$ cat src/rtl/spi_master_ctl.sv
// Single-transfer, 32-bit, mode-0 SPI master sequencer with a sticky done flag.
// Optional build macro SPI_CTL_LSB_FIRST_EN selects LSB-first shifting (default MSB-first).
module spi_master_ctl #(
   parameter int CLK_DIV = 4,
   parameter int N_CS    = 4
) (
   input  logic            clk_i,
   input  logic            reset_n_i,
   input  logic            start_i,
   input  logic [31:0]     data_i,
   input  logic [1:0]      sel_i,
   output logic [31:0]     data_o,
   output logic            done_o,
   output logic            busy_o,
   output logic            sclk_o,
   output logic            mosi_o,
   input  logic            miso_i,
   output logic [N_CS-1:0] cs_n_o
);

   localparam int DIV_W = $clog2(CLK_DIV) + 1;
   localparam logic [DIV_W-1:0] DIV_LAST  = DIV_W'(CLK_DIV - 1);
   localparam logic [5:0]       HALF_LAST = 6'd63;

   typedef enum logic [1:0] {IDLE, SETUP, SHIFT, HOLD} state_t;

   state_t            state_q, state_d;
   logic [DIV_W-1:0]  div_q, div_d;
   logic [5:0]        half_q, half_d;
   logic [31:0]       shift_q, shift_d;
   logic [31:0]       data_q, data_d;
   logic [N_CS-1:0]   cs_n_q, cs_n_d;
   logic              sclk_q, sclk_d;
   logic              mosi_q, mosi_d;
   logic              done_q, done_d;
   logic              start_dly_q;
   logic              div_last;

`ifdef SPI_CTL_LSB_FIRST_EN
   function automatic logic first_bit(input logic [31:0] w);
      return w[0];
   endfunction
   function automatic logic [31:0] shift_in(input logic [31:0] w, input logic b);
      return {b, w[31:1]};
   endfunction
`else
   function automatic logic first_bit(input logic [31:0] w);
      return w[31];
   endfunction
   function automatic logic [31:0] shift_in(input logic [31:0] w, input logic b);
      return {w[30:0], b};
   endfunction
`endif

   // Delay flop resets high so a start level held through reset is not seen as an edge.
   always_ff @(posedge clk_i or negedge reset_n_i) begin
      if (!reset_n_i) begin
         state_q     <= IDLE;
         div_q       <= '0;
         half_q      <= '0;
         shift_q     <= '0;
         data_q      <= '0;
         cs_n_q      <= '1;
         sclk_q      <= 1'b0;
         mosi_q      <= 1'b0;
         done_q      <= 1'b0;
         start_dly_q <= 1'b1;
      end else begin
         state_q     <= state_d;
         div_q       <= div_d;
         half_q      <= half_d;
         shift_q     <= shift_d;
         data_q      <= data_d;
         cs_n_q      <= cs_n_d;
         sclk_q      <= sclk_d;
         mosi_q      <= mosi_d;
         done_q      <= done_d;
         start_dly_q <= start_i;
      end
   end

   assign div_last = (div_q == DIV_LAST);

   always_comb begin
      state_d = state_q;
      div_d   = div_q;
      half_d  = half_q;
      shift_d = shift_q;
      data_d  = data_q;
      cs_n_d  = cs_n_q;
      sclk_d  = sclk_q;
      mosi_d  = mosi_q;
      done_d  = done_q;
      unique case (state_q)
         IDLE: begin
            if (start_i && !start_dly_q) begin
               state_d = SETUP;
               div_d   = '0;
               shift_d = data_i;
               done_d  = 1'b0;
               sclk_d  = 1'b0;
               mosi_d  = first_bit(data_i);
               cs_n_d  = '1;
               for (int i = 0; i < N_CS; i++) begin
                  if (int'(sel_i) == i) cs_n_d[i] = 1'b0;
               end
            end
         end
         SETUP: begin
            if (div_last) begin
               state_d = SHIFT;
               div_d   = '0;
               half_d  = '0;
               sclk_d  = 1'b1;
               shift_d = shift_in(shift_q, miso_i);
            end else begin
               div_d = div_q + DIV_W'(1);
            end
         end
         // Half-period index 63 is the final low phase; its falling edge leaves mosi alone.
         SHIFT: begin
            if (!div_last) begin
               div_d = div_q + DIV_W'(1);
            end else begin
               div_d = '0;
               if (half_q == HALF_LAST) begin
                  state_d = HOLD;
               end else begin
                  half_d = half_q + 6'd1;
                  if (sclk_q) begin
                     sclk_d = 1'b0;
                     if (half_q != HALF_LAST - 6'd1) mosi_d = first_bit(shift_q);
                  end else begin
                     sclk_d  = 1'b1;
                     shift_d = shift_in(shift_q, miso_i);
                  end
               end
            end
         end
         HOLD: begin
            if (div_last) begin
               state_d = IDLE;
               div_d   = '0;
               cs_n_d  = '1;
               mosi_d  = 1'b0;
               data_d  = shift_q;
               done_d  = 1'b1;
            end else begin
               div_d = div_q + DIV_W'(1);
            end
         end
         default: state_d = IDLE;
      endcase
   end

   assign data_o = data_q;
   assign done_o = done_q;
   assign busy_o = (state_q != IDLE);
   assign sclk_o = sclk_q;
   assign mosi_o = mosi_q;
   assign cs_n_o = cs_n_q;

endmodule

$ cat config.mk
export PLATFORM = asap7
export DESIGN_NAME = spi_master_ctl
export DESIGN_NICKNAME = d
export VERILOG_FILES = /design/src/rtl/spi_master_ctl.sv
export SDC_FILE = /design/constraint.sdc
export NUM_CORES = 1
export LEC_CHECK = 0
export ABC_AREA = 1
export BUFFER_PORTS_ARGS = -buffer_cell BUFx2_ASAP7_75t_R
export CORE_MARGIN = 1.2
export CORE_UTILIZATION = 25
export CORNER = BC
export CTS_CLUSTER_DIAMETER = 30
export CTS_CLUSTER_SIZE = 20
export DETAILED_ROUTE_END_ITERATION = 7
export GPL_TIMING_DRIVEN = 0
export PLACE_DENSITY = 0.54
export SLEW_MARGIN = 20
export SYNTH_ARGS = -nofsm -noshare
export SYNTH_HDL_FRONTEND = slang
export SYNTH_SLANG_ARGS = --single-unit
$ cat constraint.sdc
# times in ps, capacitances in fF
create_clock -name clk_i -period 200 [get_ports clk_i]
set_clock_uncertainty 15 [all_clocks]
set_input_delay 10 -clock clk_i [delete_from_list [all_inputs] [get_ports clk_i]]
set_output_delay 10 -clock clk_i [all_outputs]
set_load 1 [all_outputs]
# [Word level (Yosys, flattened, before mapping)]
# Cells that the tools add are included.
[word_totals] out_inout_bits=40 wordCells=87 reg_bits=83 input_bits=38
[op_classes] addsub=2 eq_ne=18 n_reduce_logical=17 n_mux=40
[ops] op="$mux 32" count=5
[ops] op="$pmux 32 s3" count=1
[ops] op="$mux 6" count=3
[ops] op="$ne 2x2->1 const B" count=9
[ops] op="$mux 1" count=15
[ops] op="$pmux 6 s2" count=1
[ops] op="$mux 2" count=5
[ops] op="$reduce_and 5->1" count=2
[ops] op="$eq 2x2->1 const B" count=4
[ops] op="$mux 4" count=2
[ops] op="$pmux 2 s4" count=1
[ops] op="$pmux 4 s2" count=1
[ops] op="$reduce_and 7->1" count=1
[ops] op="$add 6x1->6 const B" count=1
[ops] op="$eq 6x6->1 const B" count=1
[ops] op="$mux 3" count=2
[ops] op="$ne 6x6->1 const B" count=1
[ops] op="$pmux 1 s3" count=2
[ops] op="$pmux 3 s2" count=1
[ops] op="$reduce_and 6->1" count=1
[ops] op="$reduce_bool 2->1" count=3
[ops] op="$reduce_bool 3->1" count=2
[ops] op="$eq 2x1->1 const B" count=2
[ops] op="$logic_not 2->1" count=2
[ops] op="9 further kinds" count=9

# [Longest topological paths before layout]
# Gate-level depths: netlist of the first run.
[depth] word_depth=6 depth_mapped=10 depth_no_buf=8

# [Worst setup path before layout of the first run]
# No wires, ideal clock.
[synth_timing] kind="register to register" start="register half_q[2]" end="register shift_q[0]" path_slack_ps=-5.4 n_path_buf=1 t_required_ps=170.0 stages_incl_launch_ff=8 arrival_ps=175.4 setup_ps=15.0 path_cell_list="DFFASRHQNx1 > NOR2x2 > NAND2x2 > NOR2x2 > AOI21x1 > NAND2x2 > BUFx12f > OAI21x1"
[synth_between] elab_chain_len=3
[synth_rtl] item="start: declaration" line_no="29" text="logic [5:0] half_q, half_d;"
[synth_rtl] item="start signal: assignment" line_no="71" text="half_q <= half_d;"
[synth_rtl] item="$eq 6x6->1" line_no="126" text="if (half_q == HALF_LAST) begin"
[synth_rtl] item="$ne 2x2->1 (no source line)"
[synth_rtl] item="$reduce_and 6->1 (no source line)"
[synth_rtl] item="end signal: assignment" line_no="72" text="shift_q <= shift_d;"
[synth_rtl] item="end: declaration" line_no="30" text="logic [31:0] shift_q, shift_d;"
# No other way between the ends.
# A chain may end at the register's enable or synchronous reset.

# [Worst setup path after layout of the first run]
[layout_timing] start="register state_q[1]" end="register shift_q[13]"
[layout_between] elab_chain_len=3 word_cells_on_any_way=11
[layout_rtl] item="start: declaration" line_no="27" text="state_t state_q, state_d;"
[layout_rtl] item="start signal: assignment" line_no="69" text="state_q <= state_d;"
[layout_rtl] item="$eq 2x2->1 (tied with other cells)" line_no="94" text="unique case (state_q)"
[layout_rtl] item="$ne 2x2->1 (no source line) / $reduce_bool 3->1 (equally long branches)"
[layout_rtl] item="$reduce_and 6->1 (no source line)"
# Several ways; a longest one is shown, not always the timed one.

==> results.cfg, run 1 <==
[outcome]
status = complete, but fails checks
violations = setup timing

[routing]
wl_um = 1565
ant_nets = 0
vias_per_cell = 5.531
first_pass_iters = 3
drc = 0
drt_iter0_markers = 53
via_count = 5254
avgRoutedWirePerCell_um = 1.647

[final_layout]
stdcell_count = 950
drive_above_1_share_pct = 38.07
final_common_cell = BUFx2
final_cell_mix = BUFx2, INVx1, DFFASRHQNx1, TIEHIx1, NOR2x1
diodes = 0
finish.net_count = 865
areaGrowthSynthToFinish_pct = 41.71

[clock_network]
clk_pin_slew_ps = 19
cts_tree = done
clock_latency_ps = 48
clock-sinks = 83
cts_max_path_buffers = 2
numCtsBuffers = 9
root_buffer = BUFx4
htreeDepth = 3

[floorplanning]
die_x_um = 18.95
fp.dieH_um = 18.95
io_pins = 78
rows = 60
start_util_pct = 25.67
die-area_um2 = 359.1
core_area_um2 = 266.8

[timing]
layout_setup_ws_ps = -11.22
rsz0062_at_grt = true
timing_hold_violations_final = 0
final_max_slew_viol_count = 0
fin_crit_sh_pct = 105.6
max_clock_freq_mhz = 4734
setup-violations-final = 51
tightest_slew_ps = 57.93
setup_tns_ps = -303.4
slew_headroom_pct = 81.90
period_needed_ps = 211.2

[worst_hold_path]
hold_path.class = in2async

[pwr]
switching_share_pct = 45.27
vdd_drop_max_uv = 17640
combPwrFrac_pct = 67.7
seqPwrFrac_pct = 24.6
finalPower_w = 0.004850
leakage_nw = 47.20
p_per_area_mw_per_mm2 = 49980
switchingPower_w = 0.002196
power_frac_clock_pct = 7.7
internal-power_w = 0.002654

[critical_path]
cpLargestDelayFamily = buffers and inverters
critPathBufInv = 3
slowest_delay_ps = 47
cp-start-kind = flop
path_class = reg2reg
rr_worst_depth = 9
path_depth = 9
crit_chain = BUFx6f -> XOR2x1 -> NAND2x2 -> NAND2x2 -> NOR2x2 -> NAND2x2 -> BUFx6f -> BUFx12f -> OAI21x1
cp-end-kind = flop
required_ps = 220
cp_common_cell = NAND2x2
critPathSlowestCell = DFFASRHQNx1
critPathMaxFanout = 5
crit_arrival_ps = 231

[flow_run]
max-cap-violations = 0

[grt]
overflow = 0
grt_pass1_vias = 4992
grt_max_degree = 84
grtUsageTotal_pct = 5.329
grt_pass1_wl_um = 2471

[placement]
io_buffers = 77
hpwl_um = 1051
gp_congestion = 0.5096
place_inst = 776

[synth]
seq_area_frac_synth_pct = 45.94
ys_types = 26
ys_warn_count = 1
synth.avg_cell_area_um2 = 0.1378
yosys_register_bits = 83
syn-instance-count = 497
syn_area_um2 = 68.48
[timing repair]
| action | CTS | global route |
|---|---|---|
| endpoints found under the hold margin | 119 | 82 |
| gates cloned | 5 | 1 |
| hold buffers | 111 | 4 |
| pin swaps | 26 | 6 |
| setup buffers | 27 | 13 |
| gates resized for setup | 20 | 22 |
| setup endpoints to repair | 72 | 75 |
[power groups by stage]
| stage | logic (W) | clock network (W) | registers, W |
|---|---|---|---|
| after detailed placement | 0.00276 | 0 | 0.00123 |
| final | 0.00328 | 0.000375 | 0.00119 |
| after global routing | 0.00345 | 0.000402 | 0.00121 |
| after global placement | 0.00275 | 0 | 0.00123 |
| after CTS | 0.00314 | 0.000383 | 0.00120 |
| after floorplan | 0.00236 | 0 | 0.00120 |
[Yosys cell counts]
library cell | n | share of area, %
AND2x2 | 4 | 0.51
AND3x1 | 7 | 0.89
AO21x1 | 67 | 8.6
AO22x1 | 1 | 0.19
AOI21x1 | 8 | 1.4
BUFx12f | 3 | 1.1
BUFx2 | 8 | 0.85
BUFx3 | 7 | 0.89
BUFx4f | 5 | 0.85
BUFx6f | 3 | 0.64
DFFASRHQNx1 | 83 | 46
INVx1 | 86 | 5.5
INVx2 | 2 | 0.17
INVx4 | 2 | 0.26
NAND2x1 | 22 | 2.8
NAND2x2 | 8 | 1.7
NAND3x1 | 5 | 1.2
NOR2x1 | 85 | 11
NOR2x2 | 5 | 1.1
NOR3x1 | 2 | 0.47
OA21x2 | 7 | 1.0
OAI21x1 | 73 | 12
OR3x1 | 1 | 0.13
TIEHIx1 | 1 | 0.064
XNOR2x2 | 1 | 0.23
XOR2x1 | 1 | 0.26
[flip-flops by register name, indices dropped and copies added (netlist names)]
register     cells
data_o          32
shift_q         32
half_q           6
cs_n_o           4
div_q            3
state_q          2
done_o           1
mosi_o           1
sclk_o           1
start_dly_q      1
[routing by layer]
layer	track usage (%)	routed length, µm
M2	12.37	656
M5	1.616	56
M7	0	0
M3	10.59	760
M4	1.468	91
M6	0	0
[tightest hold or removal path, stage by stage]
cell and delay [ps]:
BUFx2 10, BUFx2 11, BUFx2 11, BUFx2 12, BUFx3 15, BUFx16f 17
[logic make-up (layout without fill, tap and decap cells)]
kind of cell              count (synthesis)  after routing  synth area share, %
buffers and inverters                   116            366                10.30
and+or+nand+nor                         139            140                19.61
xor gates and xnor gates                  2              2               0.4897
other                                     1             83              0.06387
AOI/OAI and AO/OA                       156            156                23.59
DFF                                      83             83                45.94
[worst paths after layout]
path	startpoint	to	slack (ps)
worst max-delay path	state_q[1]	shift_q[13]	-11
worst min-delay path	reset_n_i	data_o[21]	2
worst max register to register	state_q[1]	shift_q[13]	-11
worst min register to register	done_o	done_o	24
max in group asynchronous	reset_n_i	cs_n_o[3]	120
min in group clk_i	sel_i[1]	cs_n_o[2]	3
[stage by stage]
stage	worst slack [ps]	hold WS (ps)	utilization [%]	instance area, µm²
6_report	-11.22	2.441	36.37	97.04
5_1_grt	-17.91	1.513	36.37	97.04
4_1_cts	-10.07	0.1473	35.27	94.11
3_5_place_dp	-21.79	-2.461	30.43	81.20
3_3_place_gp	-21.43	-2.437	30.43	81.18
2_1_floorplan	-4.157	-30.79	-	72.07
[layout make-up]
cell class	count	area, µm²
Fill cell	1344	169.8
Sequential cell	83	31.46
Multi-Input combinational cell	298	30.66
Timing Repair Buffer	237	18.90
Inverter	90	4.112
Tie cell	83	3.630
Tap cell	120	3.499
Buffer	25	3.339
Clock buffer	12	1.298
Clock inverter	2	0.1458
Power figures use the tool's default switching activity.
==> run 2, diff against run 1 <==
--- a/config.mk
+++ b/config.mk
@@ -5,8 +5,9 @@
 export SDC_FILE = /design/constraint.sdc
 export NUM_CORES = 1
 export LEC_CHECK = 0
-export ABC_AREA = 1
 export BUFFER_PORTS_ARGS = -buffer_cell BUFx2_ASAP7_75t_R
+export CELL_PAD_IN_SITES_DETAIL_PLACEMENT = 1
+export CELL_PAD_IN_SITES_GLOBAL_PLACEMENT = 1
 export CORE_MARGIN = 1.2
 export CORE_UTILIZATION = 25
 export CORNER = BC
@@ -14,7 +15,7 @@
 export CTS_CLUSTER_SIZE = 20
 export DETAILED_ROUTE_END_ITERATION = 7
 export GPL_TIMING_DRIVEN = 0
-export PLACE_DENSITY = 0.54
+export PLACE_DENSITY = 0.61
 export SLEW_MARGIN = 20
 export SYNTH_ARGS = -nofsm -noshare
 export SYNTH_HDL_FRONTEND = slang
==> results.cfg, run 2 <==
[routing]
m2Wirelength_um = 653
m3RoutedLength_um = 806
vias_per_cell = 5.834
drc = 0
wl_um = 1612
route.m4.wl_um = 111
drt_iter0_markers = 81
via_count = 4953
ant_nets = 0
first_pass_iters = 4
avgRoutedWirePerCell_um = 1.899

[synth]
yosysMostFrequentCell = DFFASRHQNx1
synth_top_area_share_pct = 50.53
yosys_register_bits = 83
ys_warn_count = 1
ys_types = 32
synthArstFlopShare_pct = 100.0
synth_area_leaders = DFFASRHQNx1, AOI21x1, OA21x2
syn-instance-count = 424
seq_area_frac_synth_pct = 50.53
synth-main-ff-cell = DFFASRHQNx1
synth.avg_cell_area_um2 = 0.1469
syn_area_um2 = 62.27
yosysTopAreaCell = DFFASRHQNx1
ys_top_cells_by_count = DFFASRHQNx1, INVx1

[critical_path]
critPathMaxFanout = 6
critPathBufInv = 3
reg2reg_to = shift_q[9]
path_class = reg2reg
regToRegStartpoint = half_q[5]
rr_worst_depth = 8
cpLargestDelayFamily = simple AND/OR/NAND/NOR gates
slowest_delay_ps = 45
required_ps = 220
cp-end-kind = flop
crit_chain = OR4x2 -> NOR2x2 -> OR5x1 -> BUFx6f -> NAND2x2 -> BUFx6f -> BUFx6f -> AOI21x1
cp-start-kind = flop
critPathSlowestCell = DFFASRHQNx1
r2r_slack_ps = -10
cp_common_cell = BUFx6f
crit_arrival_ps = 230

[timing]
fin_crit_sh_pct = 105.1
timing_hold_violations_final = 0
tightest_slew_ps = 217.8
max_clock_freq_mhz = 4757
rsz0062_at_grt = true
layout_setup_ws_ps = -10.23
final_max_slew_viol_count = 0
slew_headroom_pct = 31.94
period_needed_ps = 210.2
setup-violations-final = 56

[grt]
grt_pass1_wl_um = 2581
grt_busiest_layer = M2
grt_pass1_vias = 5007
grtUsagem4_pct = 2.361
grtUsageTotal_pct = 6.151
overflow = 0
use_m2_pct = 13.47
grt_max_degree = 82
grtUsagem3_pct = 12.90

[clock_network]
clock_latency_ps = 48
clk_pin_slew_ps = 19
cts_max_path_buffers = 2
root_buffer = BUFx4
cts_tree = done
numCtsBuffers = 9
htreeDepth = 3
clock-sinks = 83

[pwr]
finalPower_w = 0.003763
switching_share_pct = 38.57
vdd_drop_max_uv = 8489
p_per_area_mw_per_mm2 = 42590
switchingPower_w = 0.001451
internal-power_w = 0.002312
power_frac_clock_pct = 12.0
seqPwrFrac_pct = 33.4
combPwrFrac_pct = 54.6
leakage_nw = 47.22

[floorplanning]
die-area_um2 = 330.6
start_util_pct = 25.75
die_x_um = 18.18
core_area_um2 = 241.8
rows = 57
fp.dieH_um = 18.18
io_pins = 78

[final_layout]
drive_above_1_share_pct = 42.86
areaGrowthSynthToFinish_pct = 41.89
final_cell_mix = BUFx2, DFFASRHQNx1, TIEHIx1, INVx1
diodes = 0
finish.net_count = 768
final_common_cell = BUFx2

[placement]
gp_congestion = 0.5036
place_ws_ps = -24.39
hpwl_um = 1053
io_buffers = 77

[flow_run]
max-cap-violations = 0

[outcome]
status = complete, but fails checks
violations = setup timing

[worst_hold_path]
hold_path.class = in2async
run 2: metal layers:
metal | vias to the layer above | part of all wire [%]
M1 | 1920 | -
M2 | 2789 | 41
M3 | 196 | 50
M4 | 48 | 6.9
M5 | 0 | 2.4
M6 | 0 | 0
M7 | - | 0
run 2: power groups by stage:
| stage | Combinational, W | Clock (W) | Sequential (W) |
|---|---|---|---|
| after floorplan | 0.00147 | 0 | 0.00126 |
| after global placement | 0.00182 | 0 | 0.00129 |
| after detailed placement | 0.00184 | 0 | 0.00129 |
| after CTS | 0.00205 | 0.000462 | 0.00126 |
| after global routing | 0.00217 | 0.000481 | 0.00127 |
| final | 0.00205 | 0.000453 | 0.00126 |
run 2: metrics by stage:
| step | setup TNS (ps) | utilization, % | cells | instance area, µm² | hold WS (ps) |
|---|---|---|---|---|---|
| final | -307.9 | 36.53 | 849 | 88.35 | 0.1988 |
| after global routing | -700.6 | 36.53 | 849 | 88.35 | 2.903 |
| after CTS | -370.6 | 36.29 | 845 | 87.76 | 0.9018 |
| after detailed placement | -1307 | 30.99 | 697 | 74.96 | -1.677 |
| after global placement | -1211 | 30.99 | 697 | 74.94 | -1.547 |
| after floorplan | -253.5 | - | 506 | 66.00 | -30.79 |
run 2: layout make-up:
class / instances / area, µm²
inverters: 51 / 2.260
fillers: 1483 / 153.5
multi-input cells: 262 / 25.92
repair buffers: 213 / 16.07
flip-flops and latches: 83 / 31.46
clock buffers: 16 / 1.954
well taps: 114 / 3.324
plain buffers: 27 / 3.732
tie cells: 83 / 3.630
run 2: cells by family after synthesis:
| kind of cell | synth area share, % |
|---|---|
| other cells | 0.07024 |
| compound gates | 21.45 |
| xor+xnor | 0.5151 |
| simple gates | 19.43 |
| buf+inv | 8.007 |
| flops | 50.53 |
run 2: tightest hold or removal path, delay by kind of cell:
family	cells	cell delay, ps
buf+inv	3	77
run 2: timing repair:
action	CTS	global route
pin swaps	12	4
cloned	3	0
resized for setup	31	6
setup buffers	16	4
setup endpoints to repair	75	75
endpoints found under the hold margin	121	0
hold buffers	113	0
run 2: worst max path at each step:
stage / to / cells after the start / slack [ps] / startpoint
6_report: shift_q[9] / 8 / -10 / half_q[5]
2_1_floorplan: shift_q[19] / 7 / -9 / half_q[1]
4_1_cts: shift_q[9] / 8 / -12 / half_q[5]
3_5_place_dp: shift_q[6] / 6 / -24 / state_q[1]
3_3_place_gp: shift_q[17] / 7 / -24 / half_q[1]
5_1_grt: shift_q[12] / 8 / -18 / half_q[5]
